$ cat src/rtl/rom_step_controller.sv
// Push-button front end for rom_reader: it debounces the buttons and shapes each press into one step pulse,
// with an auto-scan sweep. Optional hold-to-repeat is enabled by defining ROM_STEP_HOLD_REPEAT_EN.
module rom_step_controller #(
  parameter int unsigned DEBOUNCE_CYCLES     = 1000,
  parameter int unsigned PULSE_CYCLES        = 4,
  parameter int unsigned GAP_CYCLES          = 4,
  parameter int unsigned AUTO_PERIOD_CYCLES  = 100,
  parameter int unsigned ADDRESS_WIDTH       = 9,
  parameter int unsigned REPEAT_DELAY_CYCLES = 500
) (
  input  logic clk,
  input  logic reset_n,
  input  logic btn_inc,
  input  logic btn_dec,
  input  logic btn_auto,
  output logic increment_address,
  output logic decrement_address,
  output logic auto_active,
  output logic busy
);

  localparam int unsigned DB_W   = (DEBOUNCE_CYCLES > 1)    ? $clog2(DEBOUNCE_CYCLES)    : 1;
  localparam int unsigned PW     = (PULSE_CYCLES > 1)       ? $clog2(PULSE_CYCLES)       : 1;
  localparam int unsigned GW     = (GAP_CYCLES > 1)         ? $clog2(GAP_CYCLES)         : 1;
  localparam int unsigned AW     = (AUTO_PERIOD_CYCLES > 1) ? $clog2(AUTO_PERIOD_CYCLES) : 1;
  localparam int unsigned STEP_W = ADDRESS_WIDTH + 1;
  localparam logic [STEP_W-1:0] STEP_FULL = {1'b1, {ADDRESS_WIDTH{1'b0}}};
  localparam bit PARAMS_OK = (DEBOUNCE_CYCLES >= 2) && (PULSE_CYCLES >= 1) &&
                             (GAP_CYCLES >= 2) && (AUTO_PERIOD_CYCLES >= 1) &&
                             (REPEAT_DELAY_CYCLES >= 1);

  typedef enum logic [2:0] {
    IDLE,
    PULSE_INC,
    PULSE_DEC,
    GAP,
    AUTO_WAIT
  } state_t;

  // Bit order for the per-button vectors: [0]=inc, [1]=dec, [2]=auto.
  logic [2:0]      btn_raw;
  logic [2:0]      sync1_q;
  logic [2:0]      sync2_q;
  logic [2:0]      level_q;
  logic [2:0]      level_d_q;
  logic [2:0]      req_q;
  logic [DB_W-1:0] db_cnt_q [3];

  assign btn_raw = {btn_auto, btn_dec, btn_inc};

  // Synchronize, debounce and edge-detect the three buttons.
  always_ff @(posedge clk) begin
    if (!reset_n) begin
      sync1_q   <= '0;
      sync2_q   <= '0;
      level_q   <= '0;
      level_d_q <= '0;
      req_q     <= '0;
      for (int i = 0; i < 3; i++) db_cnt_q[i] <= '0;
    end else begin
      sync1_q   <= btn_raw;
      sync2_q   <= sync1_q;
      level_d_q <= level_q;
      req_q     <= level_q & ~level_d_q;
      for (int i = 0; i < 3; i++) begin
        if (sync2_q[i] == level_q[i]) begin
          db_cnt_q[i] <= '0;
        end else if (db_cnt_q[i] == DB_W'(DEBOUNCE_CYCLES - 1)) begin
          level_q[i]  <= sync2_q[i];
          db_cnt_q[i] <= '0;
        end else begin
          db_cnt_q[i] <= db_cnt_q[i] + DB_W'(1);
        end
      end
    end
  end

  state_t            state_q, state_d;
  logic              auto_q, auto_d;
  logic              stop_q, stop_d;
  logic [STEP_W-1:0] step_q, step_d;
  logic [PW-1:0]     pulse_q, pulse_d;
  logic [GW-1:0]     gap_q, gap_d;
  logic [AW-1:0]     wait_q, wait_d;
  logic              req_auto;
  logic              req_inc_any;
  logic              req_dec_any;

  assign req_auto = req_q[2];

`ifdef ROM_STEP_HOLD_REPEAT_EN
  localparam int unsigned HW = (REPEAT_DELAY_CYCLES > 1) ? $clog2(REPEAT_DELAY_CYCLES) : 1;

  logic          hold_run_q;
  logic          hold_dir_q;
  logic          hold_done_q;
  logic          rpt_pend_q;
  logic [HW-1:0] hold_cnt_q;
  logic [AW-1:0] rpt_cnt_q;
  logic          held;

  assign held        = hold_dir_q ? level_q[1] : level_q[0];
  assign req_inc_any = req_q[0] | (rpt_pend_q & ~hold_dir_q);
  assign req_dec_any = req_q[1] | (rpt_pend_q & hold_dir_q);

  // Hold timer: after the delay, post a repeat request every auto period until release.
  always_ff @(posedge clk) begin
    if (!reset_n || auto_q || (hold_run_q && !held)) begin
      hold_run_q  <= 1'b0;
      hold_dir_q  <= 1'b0;
      hold_done_q <= 1'b0;
      rpt_pend_q  <= 1'b0;
      hold_cnt_q  <= '0;
      rpt_cnt_q   <= '0;
    end else if (state_q == IDLE && !req_auto && (req_q[0] ^ req_q[1])) begin
      hold_run_q  <= 1'b1;
      hold_dir_q  <= req_q[1];
      hold_done_q <= 1'b0;
      rpt_pend_q  <= 1'b0;
      hold_cnt_q  <= '0;
      rpt_cnt_q   <= '0;
    end else if (hold_run_q) begin
      if (rpt_pend_q && state_q == IDLE && !req_auto) rpt_pend_q <= 1'b0;
      if (!hold_done_q) begin
        if (hold_cnt_q == HW'(REPEAT_DELAY_CYCLES - 1)) hold_done_q <= 1'b1;
        else hold_cnt_q <= hold_cnt_q + HW'(1);
      end else if (rpt_cnt_q == AW'(AUTO_PERIOD_CYCLES - 1)) begin
        rpt_cnt_q  <= '0;
        rpt_pend_q <= 1'b1;
      end else begin
        rpt_cnt_q <= rpt_cnt_q + AW'(1);
      end
    end
  end
`else
  assign req_inc_any = req_q[0];
  assign req_dec_any = req_q[1];
`endif

  // FSM state and counters.
  always_ff @(posedge clk) begin
    if (!reset_n) begin
      state_q <= IDLE;
      auto_q  <= 1'b0;
      stop_q  <= 1'b0;
      step_q  <= '0;
      pulse_q <= '0;
      gap_q   <= '0;
      wait_q  <= '0;
    end else begin
      state_q <= state_d;
      auto_q  <= auto_d;
      stop_q  <= stop_d;
      step_q  <= step_d;
      pulse_q <= pulse_d;
      gap_q   <= gap_d;
      wait_q  <= wait_d;
    end
  end

  // Next-state logic.
  always_comb begin
    state_d = state_q;
    auto_d  = auto_q;
    stop_d  = stop_q;
    step_d  = step_q;
    pulse_d = pulse_q;
    gap_d   = gap_q;
    wait_d  = wait_q;
    case (state_q)
      IDLE: begin
        stop_d  = 1'b0;
        pulse_d = '0;
        gap_d   = '0;
        wait_d  = '0;
        if (req_auto) begin
          auto_d  = 1'b1;
          step_d  = '0;
          state_d = AUTO_WAIT;
        end else if (req_inc_any && !req_dec_any) begin
          state_d = PULSE_INC;
        end else if (req_dec_any && !req_inc_any) begin
          state_d = PULSE_DEC;
        end
      end
      PULSE_INC, PULSE_DEC: begin
        if (req_auto && auto_q) stop_d = 1'b1;
        if (pulse_q == PW'(PULSE_CYCLES - 1)) begin
          pulse_d = '0;
          state_d = GAP;
        end else begin
          pulse_d = pulse_q + PW'(1);
        end
      end
      GAP: begin
        if (req_auto && auto_q) stop_d = 1'b1;
        if (gap_q == GW'(GAP_CYCLES - 1)) begin
          gap_d = '0;
          if (auto_q && !stop_q && !req_auto && step_q != STEP_FULL) begin
            state_d = AUTO_WAIT;
          end else begin
            auto_d  = 1'b0;
            stop_d  = 1'b0;
            state_d = IDLE;
          end
        end else begin
          gap_d = gap_q + GW'(1);
        end
      end
      AUTO_WAIT: begin
        if (req_auto) begin
          auto_d  = 1'b0;
          wait_d  = '0;
          state_d = IDLE;
        end else if (wait_q == AW'(AUTO_PERIOD_CYCLES - 1)) begin
          wait_d  = '0;
          step_d  = step_q + STEP_W'(1);
          state_d = PULSE_INC;
        end else begin
          wait_d = wait_q + AW'(1);
        end
      end
      default: state_d = IDLE;
    endcase
  end

  // Registered outputs, one cycle behind the state.
  always_ff @(posedge clk) begin
    if (!reset_n) begin
      increment_address <= 1'b0;
      decrement_address <= 1'b0;
      busy              <= 1'b0;
    end else begin
      increment_address <= (state_q == PULSE_INC);
      decrement_address <= (state_q == PULSE_DEC);
      busy              <= (state_q != IDLE);
    end
  end

  assign auto_active = auto_q;

  a_params_ok: assert property (@(posedge clk) PARAMS_OK);
  a_exclusive: assert property (@(posedge clk) !(increment_address && decrement_address));

endmodule

$ cat config.mk
export PLATFORM = asap7
export DESIGN_NAME = rom_step_controller
export DESIGN_NICKNAME = d
export VERILOG_FILES = /design/src/rtl/rom_step_controller.sv
export SDC_FILE = /design/constraint.sdc
export NUM_CORES = 1
export LEC_CHECK = 0
export ABC_AREA = 0
export BUFFER_PORTS_ARGS = -buffer_cell BUFx2_ASAP7_75t_R
export CAP_MARGIN = 30
export CELL_PAD_IN_SITES_DETAIL_PLACEMENT = 1
export CELL_PAD_IN_SITES_GLOBAL_PLACEMENT = 1
export CORE_ASPECT_RATIO = 1.2
export CORE_MARGIN = 1.2
export CORE_UTILIZATION = 45
export CORNER = BC
export CTS_CLUSTER_SIZE = 16
export DETAILED_ROUTE_END_ITERATION = 7
export PLACE_DENSITY = 0.74
export SKIP_CTS_REPAIR_TIMING = 1
export SLEW_MARGIN = 20
export SYNTH_ARGS = -nofsm -noshare
export SYNTH_HDL_FRONTEND = slang
export SYNTH_SLANG_ARGS = --single-unit
$ cat constraint.sdc
# times in ps, capacitances in fF
create_clock -name clk -period 590 [get_ports clk]
set_input_delay 88.5 -clock clk [delete_from_list [all_inputs] [get_ports clk]]
set_output_delay 88.5 -clock clk [all_outputs]
set_load 1 [all_outputs]
==> results of run 1 <==
## cells in the final DEF (no fill, tap or decap), types with 13 or more instances in the layout
master / n
INVx1: 28
OA211x2: 17
DFFHQNx1: 74
NAND2x1: 26
AO21x1: 13
OAI21x1: 17
XOR2x2: 14
AND3x1: 38
OR3x1: 21
AND2x2: 23
## worst max-delay path: stages (launching register included)
cell,delay [ps]
DFFHQNx1,73
INVx1,49
OR3x1,46
OA21x2,35
OR5x1,39
AOI21x1,9
## layer usage
layer  GRT usage, %  vias up  wire, um
M1                -     1242         -
M2             13.1     1682       313
M3             11.8       77       383
M4             2.08       19        31
M5             2.32        0        20
M6                0        0         0
M7                0        -         0
## flip-flops by register name (all words and copies together), names as in the netlist
signal,count
auto_active,1
busy,1
db_cnt_q,30
decrement_address,1
gap_q,2
increment_address,1
level_d_q,3
level_q,3
pulse_q,2
req_q,3
state_q,3
step_q,10
stop_q,1
sync1_q,3
sync2_q,3
wait_q,7
## stage by stage
step	hold slack (ps)	power, uW	utilization (%)	cells	instance area (sq um)
2_1_floorplan	31.9	311	-	352	48.0
3_3_place_gp	32.8	316	48.2	430	49.9
3_5_place_dp	33.0	316	48.2	430	49.9
4_1_cts	32.3	482	50.5	446	52.2
5_1_grt	33.6	493	50.5	446	52.2
6_report	32.3	480	50.5	446	52.2
## worst min path at each step
| stage | start | depth (start not counted) | to |
|---|---|---|---|
| after floorplan | level_d_q[2]$_SDFF_PN0_ | 1 | req_q[2]$_SDFF_PN0_ |
| after global placement | level_d_q[2]$_SDFF_PN0_ | 1 | req_q[2]$_SDFF_PN0_ |
| after detailed placement | level_d_q[2]$_SDFF_PN0_ | 1 | req_q[2]$_SDFF_PN0_ |
| after CTS | level_d_q[0]$_SDFF_PN0_ | 1 | req_q[0]$_SDFF_PN0_ |
| after global routing | level_d_q[0]$_SDFF_PN0_ | 1 | req_q[0]$_SDFF_PN0_ |
| final | level_d_q[0]$_SDFF_PN0_ | 1 | req_q[0]$_SDFF_PN0_ |
## final cells by class
| cell class | instances | share of cell area, % |
|---|---|---|
| tap | 82 | 4.58 |
| inverter | 28 | 2.35 |
| multi-input combinational | 238 | 46.1 |
| timing repair buffer | 8 | 1.12 |
| clock inverter | 1 | 0.140 |
| clock buffer | 15 | 4.38 |
| sequential | 74 | 41.3 |
## power groups by stage
stage	Clock [uW]	Sequential [uW]	Combinational, uW
6_report	170	220	89.1
5_1_grt	178	221	93.4
4_1_cts	173	220	89.5
3_5_place_dp	0	227	88.9
3_3_place_gp	0	227	89.0
2_1_floorplan	0	217	93.6
## kinds of logic after synthesis
group,share of synthesized area (%)
AO/OA/AOI/OAI,15.0
adder cells (fa/ha/maj),0.273
XOR/XNOR,5.01
flip-flops,45.0
AND/OR/NAND/NOR,29.9
buffers and inverters,4.83
==> impl_metrics.env, run 1 <==
export IMPL_fp_row_count=41
export IMPL_core_sq_um=103
export IMPL_synthTopCellsByArea="DFFHQNx1 (45%), AND3x1 (6.9%), NAND2x1 (4.7%), XOR2x2 (4.7%), AND2x2 (4.2%)"
export IMPL_vias=3020
export IMPL_hp_class="reg -> reg"
export IMPL_place_congestion=0.508
export IMPL_worstPathRequired_ps=624
export IMPL_yosysTopAreaCell="DFFHQNx1"
export IMPL_rr_endpoint="step_q[1]$_SDFFE_PN0P_"
export IMPL_ys_seq_elements=74
export IMPL_worst_pin_slew_ps=93.1
export IMPL_yosys_warnings=1
export IMPL_setup_viol=0
export IMPL_nets=364
export IMPL_setup_ws_ps=318
export IMPL_clock_path_buffers=2
export IMPL_netlist_area_sq_um=48.0
export IMPL_dp_slack_ps=326
export IMPL_start_util_pct=46.4
export IMPL_max_freq_ghz=3.67
export IMPL_drtIter0Drc=89
export IMPL_yosysTopAreaCellShare_pct=45.0
export IMPL_cp_end_kind="register"
export IMPL_cts_htree_levels=3
export IMPL_worstPathArrival_ps=306
export IMPL_dieHeight_um=13.7
export IMPL_power_density_nw_per_um2=9180
export IMPL_num_io_pins=9
export IMPL_finalHoldViolCount=0
export IMPL_grt_overflow=0
export IMPL_register_area_sq_um=21.6
export IMPL_grt_pass1_wl_mm=1.30
export IMPL_io_buffers=8
export IMPL_reg2reg_from="state_q[2]$_SDFFE_PN0P_"
export IMPL_reg2regPathDepth=5
export IMPL_ys_seq_area_share_pct=45.0
export IMPL_drive_gt1_share_pct=28.3
export IMPL_finalCritPeriodShare_pct=46.2
export IMPL_numCtsBuffers=9
export IMPL_grt_max_degree=36
export IMPL_worstSetupStartpoint="state_q[2]$_SDFFE_PN0P_"
export IMPL_multiInputGateArea_sq_um=24.1
export IMPL_synth_area_per_cell_sq_um=0.136
export IMPL_drv_slew=0
export IMPL_place_hpwl_um=508
export IMPL_p_int_uw=351
export IMPL_die_area_sq_um=162
export IMPL_cts_tree="built"
export IMPL_routed_wl_um=748
export IMPL_path_clk_slew_ps=18
export IMPL_die_w_um=11.8
export IMPL_rsz0062_at_grt="no"
export IMPL_crit_path_start_kind="register"
export IMPL_wl_per_cell_um=1.68
export IMPL_antenna_cells=0
export IMPL_swShare_pct=26.9
export IMPL_relSlewSlack_pct=70.9
export IMPL_area_growth_syn_to_layout_pct=8.84
export IMPL_comb_power_share_pct=18.6
export IMPL_r2r_slack_ps=318
export IMPL_drt_pass1_iterations=3
export IMPL_cts_num_sinks=74
export IMPL_p_leak_uw=0.0320
export IMPL_fillers=696
export IMPL_synth_most_common_cell="DFFHQNx1"
export IMPL_setup_worst_path_end="step_q[1]$_SDFFE_PN0P_"
export IMPL_crit_fanout=15
export IMPL_synth_cell_types=29
export IMPL_synth_commonest_cells="DFFHQNx1 (74), AND3x1 (38), INVx1 (28), NAND2x1 (26), AND2x2 (23)"
export IMPL_grt_total_usage_pct=5.98
export IMPL_ir_drop_v=0.00301
export IMPL_drv_cap=0
export IMPL_synthFlopType="DFFHQNx1"
export IMPL_drcViolationCount=0
export IMPL_viasPerCell=6.77
export IMPL_fin_skew_ps=2.44
export IMPL_synth_async_reset_ratio_pct=0
export IMPL_switching_power_uw=129
export IMPL_syn_nets=357
export IMPL_status="complete, no violations"
export IMPL_clockPowerShare_pct=35.5
export IMPL_grt_pass1_vias=2952
export IMPL_syn_instance_count=352
export IMPL_pwr_share_seq_pct=45.9
export IMPL_clk_latency_ps=47
export IMPL_worst_setup_path_type="reg -> reg"
export IMPL_finalSetupTns_ps=0
export IMPL_ant_nets=0
export IMPL_cts_root_buf="BUFx4"
export IMPL_post_route_min_period_ps=272
Power figures use the tool's default switching activity.
==> run 2: changes to the inputs <==
--- a/config.mk
+++ b/config.mk
@@ -16,7 +16,7 @@
 export CORNER = BC
 export CTS_CLUSTER_SIZE = 16
 export DETAILED_ROUTE_END_ITERATION = 7
-export PLACE_DENSITY = 0.74
+export PLACE_DENSITY = 0.77
 export SKIP_CTS_REPAIR_TIMING = 1
 export SLEW_MARGIN = 20
 export SYNTH_ARGS = -nofsm -noshare
==> constraint.sdc (replaced) <==
# times in ps, capacitances in fF
create_clock -name clk -period 230 [get_ports clk]
set_input_delay 34.5 -clock clk [delete_from_list [all_inputs] [get_ports clk]]
set_output_delay 34.5 -clock clk [all_outputs]
set_load 1 [all_outputs]
==> run 2 against run 1 <==
Maximum frequency rose by 33%; setup slack worse by 290 ps; power increased by 130%; combinational power grew to 3.2 times the previous value; final area is 0.45% higher; sequential share of layout area decreased by 0.18 points; critical path type unchanged; highest routed layer unchanged; non-clock buffer count up 13.
==> impl_metrics.env, run 2 (synthesized netlist as in run 1, its figures left out) <==
export IMPL_status="complete, no violations"
export IMPL_place_hpwl_um=521
export IMPL_grt_max_degree=36
export IMPL_finalCritPeriodShare_pct=89.3
export IMPL_layout_core_utilization_pct=50.7
export IMPL_final_cell_mix="DFFHQNx1 (74), AND3x1 (38), INVx1 (28), NAND2x1 (26), AND2x2 (23)"
export IMPL_drive_gt1_share_pct=30.8
export IMPL_dp_cells=440
export IMPL_max_flop_register="db_cnt_q"
export IMPL_cts_tree="built"
export IMPL_io_buffers=8
export IMPL_finalHoldViolCount=0
export IMPL_routed_wl_um=749
export IMPL_r2r_slack_ps=25
export IMPL_top_regs="db_cnt_q (30), step_q (10), wait_q (7)"
export IMPL_relSlewSlack_pct=73.8
export IMPL_vias=3017
export IMPL_p_leak_uw=0.0324
export IMPL_placed_cell_area_sq_um=50.7
export IMPL_cp_end_kind="register"
export IMPL_fp_row_count=41
export IMPL_antenna_cells=0
export IMPL_crit_path_start_kind="register"
export IMPL_drcViolationCount=0
export IMPL_wl_per_cell_um=1.63
export IMPL_cts_num_sinks=74
export IMPL_worstPathArrival_ps=241
export IMPL_nets=377
export IMPL_area_growth_syn_to_layout_pct=9.33
export IMPL_start_util_pct=46.4
export IMPL_die_w_um=11.8
export IMPL_final_common_cell="DFFHQNx1"
export IMPL_rr_endpoint="step_q[1]$_SDFFE_PN0P_"
export IMPL_drt_pass1_iterations=3
export IMPL_power_density_nw_per_um2=21400
export IMPL_worstPathRequired_ps=266
export IMPL_power_uw=1120
export IMPL_worst_pin_slew_ps=83.8
export IMPL_crit_fanout=14
export IMPL_core_sq_um=103
export IMPL_grt_overflow=0
export IMPL_largest_register_ffs=30
export IMPL_cts_htree_levels=3
export IMPL_reg2regPathDepth=5
export IMPL_grt_pass1_wl_mm=1.31
export IMPL_setup_viol=0
export IMPL_num_io_pins=9
export IMPL_viasPerCell=6.57
export IMPL_fin_area_sq_um=52.5
export IMPL_drtIter0Drc=44
export IMPL_dieHeight_um=13.7
export IMPL_finalSetupTns_ps=0
export IMPL_rsz0062_at_grt="no"
export IMPL_hold_path_depth=3
export IMPL_post_route_min_period_ps=205
export IMPL_clock_path_buffers=2
export IMPL_grt_pass1_vias=3046
export IMPL_layout_cells_non_filler=459
export IMPL_worst_setup_path_type="reg -> reg"
export IMPL_drv_slew=0
export IMPL_ir_drop_v=0.00689
export IMPL_die_area_sq_um=162
export IMPL_max_freq_ghz=4.87
export IMPL_holdPathEnd="sync1_q[2]$_SDFF_PN0_"
export IMPL_drv_cap=0
export IMPL_reg2reg_from="wait_q[5]$_SDFFE_PN0P_"
export IMPL_cts_root_buf="BUFx4"
export IMPL_hp_start="btn_auto"
export IMPL_place_congestion=0.519
export IMPL_ant_nets=0
export IMPL_fin_skew_ps=3.20
export IMPL_path_clk_slew_ps=19
export IMPL_clk_latency_ps=48
export IMPL_numCtsBuffers=9
export IMPL_hp_class="in -> reg"
export IMPL_grt_total_usage_pct=6.02
==> run 2: worst max-delay path by stage <==
stage,slack (ps),endpoint,depth (start not counted),from
after global placement,29,db_cnt_q[0][9]$_SDFF_PN0_,5,db_cnt_q[0][0]$_SDFF_PN0_
after detailed placement,25,db_cnt_q[0][9]$_SDFF_PN0_,5,db_cnt_q[0][0]$_SDFF_PN0_
after floorplan,33,db_cnt_q[0][9]$_SDFF_PN0_,5,db_cnt_q[0][0]$_SDFF_PN0_
after global routing,20,step_q[1]$_SDFFE_PN0P_,5,wait_q[5]$_SDFFE_PN0P_
after CTS,25,step_q[1]$_SDFFE_PN0P_,5,wait_q[5]$_SDFFE_PN0P_
final,25,step_q[1]$_SDFFE_PN0P_,5,wait_q[5]$_SDFFE_PN0P_
==> run 2: layout make-up <==
cell class                 instances  area [sq um]
clock buffer                      10         0.991
clock inverter                     6         0.510
fill                             683          51.0
inverter                          28          1.22
multi-input combinational        238          24.1
sequential                        74          21.6
tap                               82          2.39
timing repair buffer              21          1.68
==> run 2: stage by stage <==
step | worst slack (ps) | hold WS, ps
floorplan | 32.9 | 31.9
global placement | 29.2 | 32.4
detailed placement | 25.3 | 32.6
CTS | 24.9 | -4.25
global route | 20.3 | 6.92
finish | 24.7 | 8.97
==> run 2: per-layer routing <==
metal	wire length [um]	GRT usage, %	up-vias
M7	0	0	-
M3	387	12.2	71
M4	34	1.88	16
M5	15	2.02	0
M1	-	-	1268
M2	311	13.1	1662
M6	0	0	0
==> run 2: worst max-delay path, stage by stage (launching register included) <==
cell	delay, ps
DFFHQNx1	46
OR3x1	23
OR4x2	39
OA21x2	37
OR5x1	39
AOI21x1	9
==> run 2: report_power, final <==
part / internal, uW / switching [uW] / total (uW) / leakage [uW]
clock: 116 / 188 / 304 / 0.00110
sequential: 519 / 20.1 / 539 / 0.0122
combinational: 138 / 143 / 281 / 0.0191
total: 773 / 351 / 1120 / 0.0324
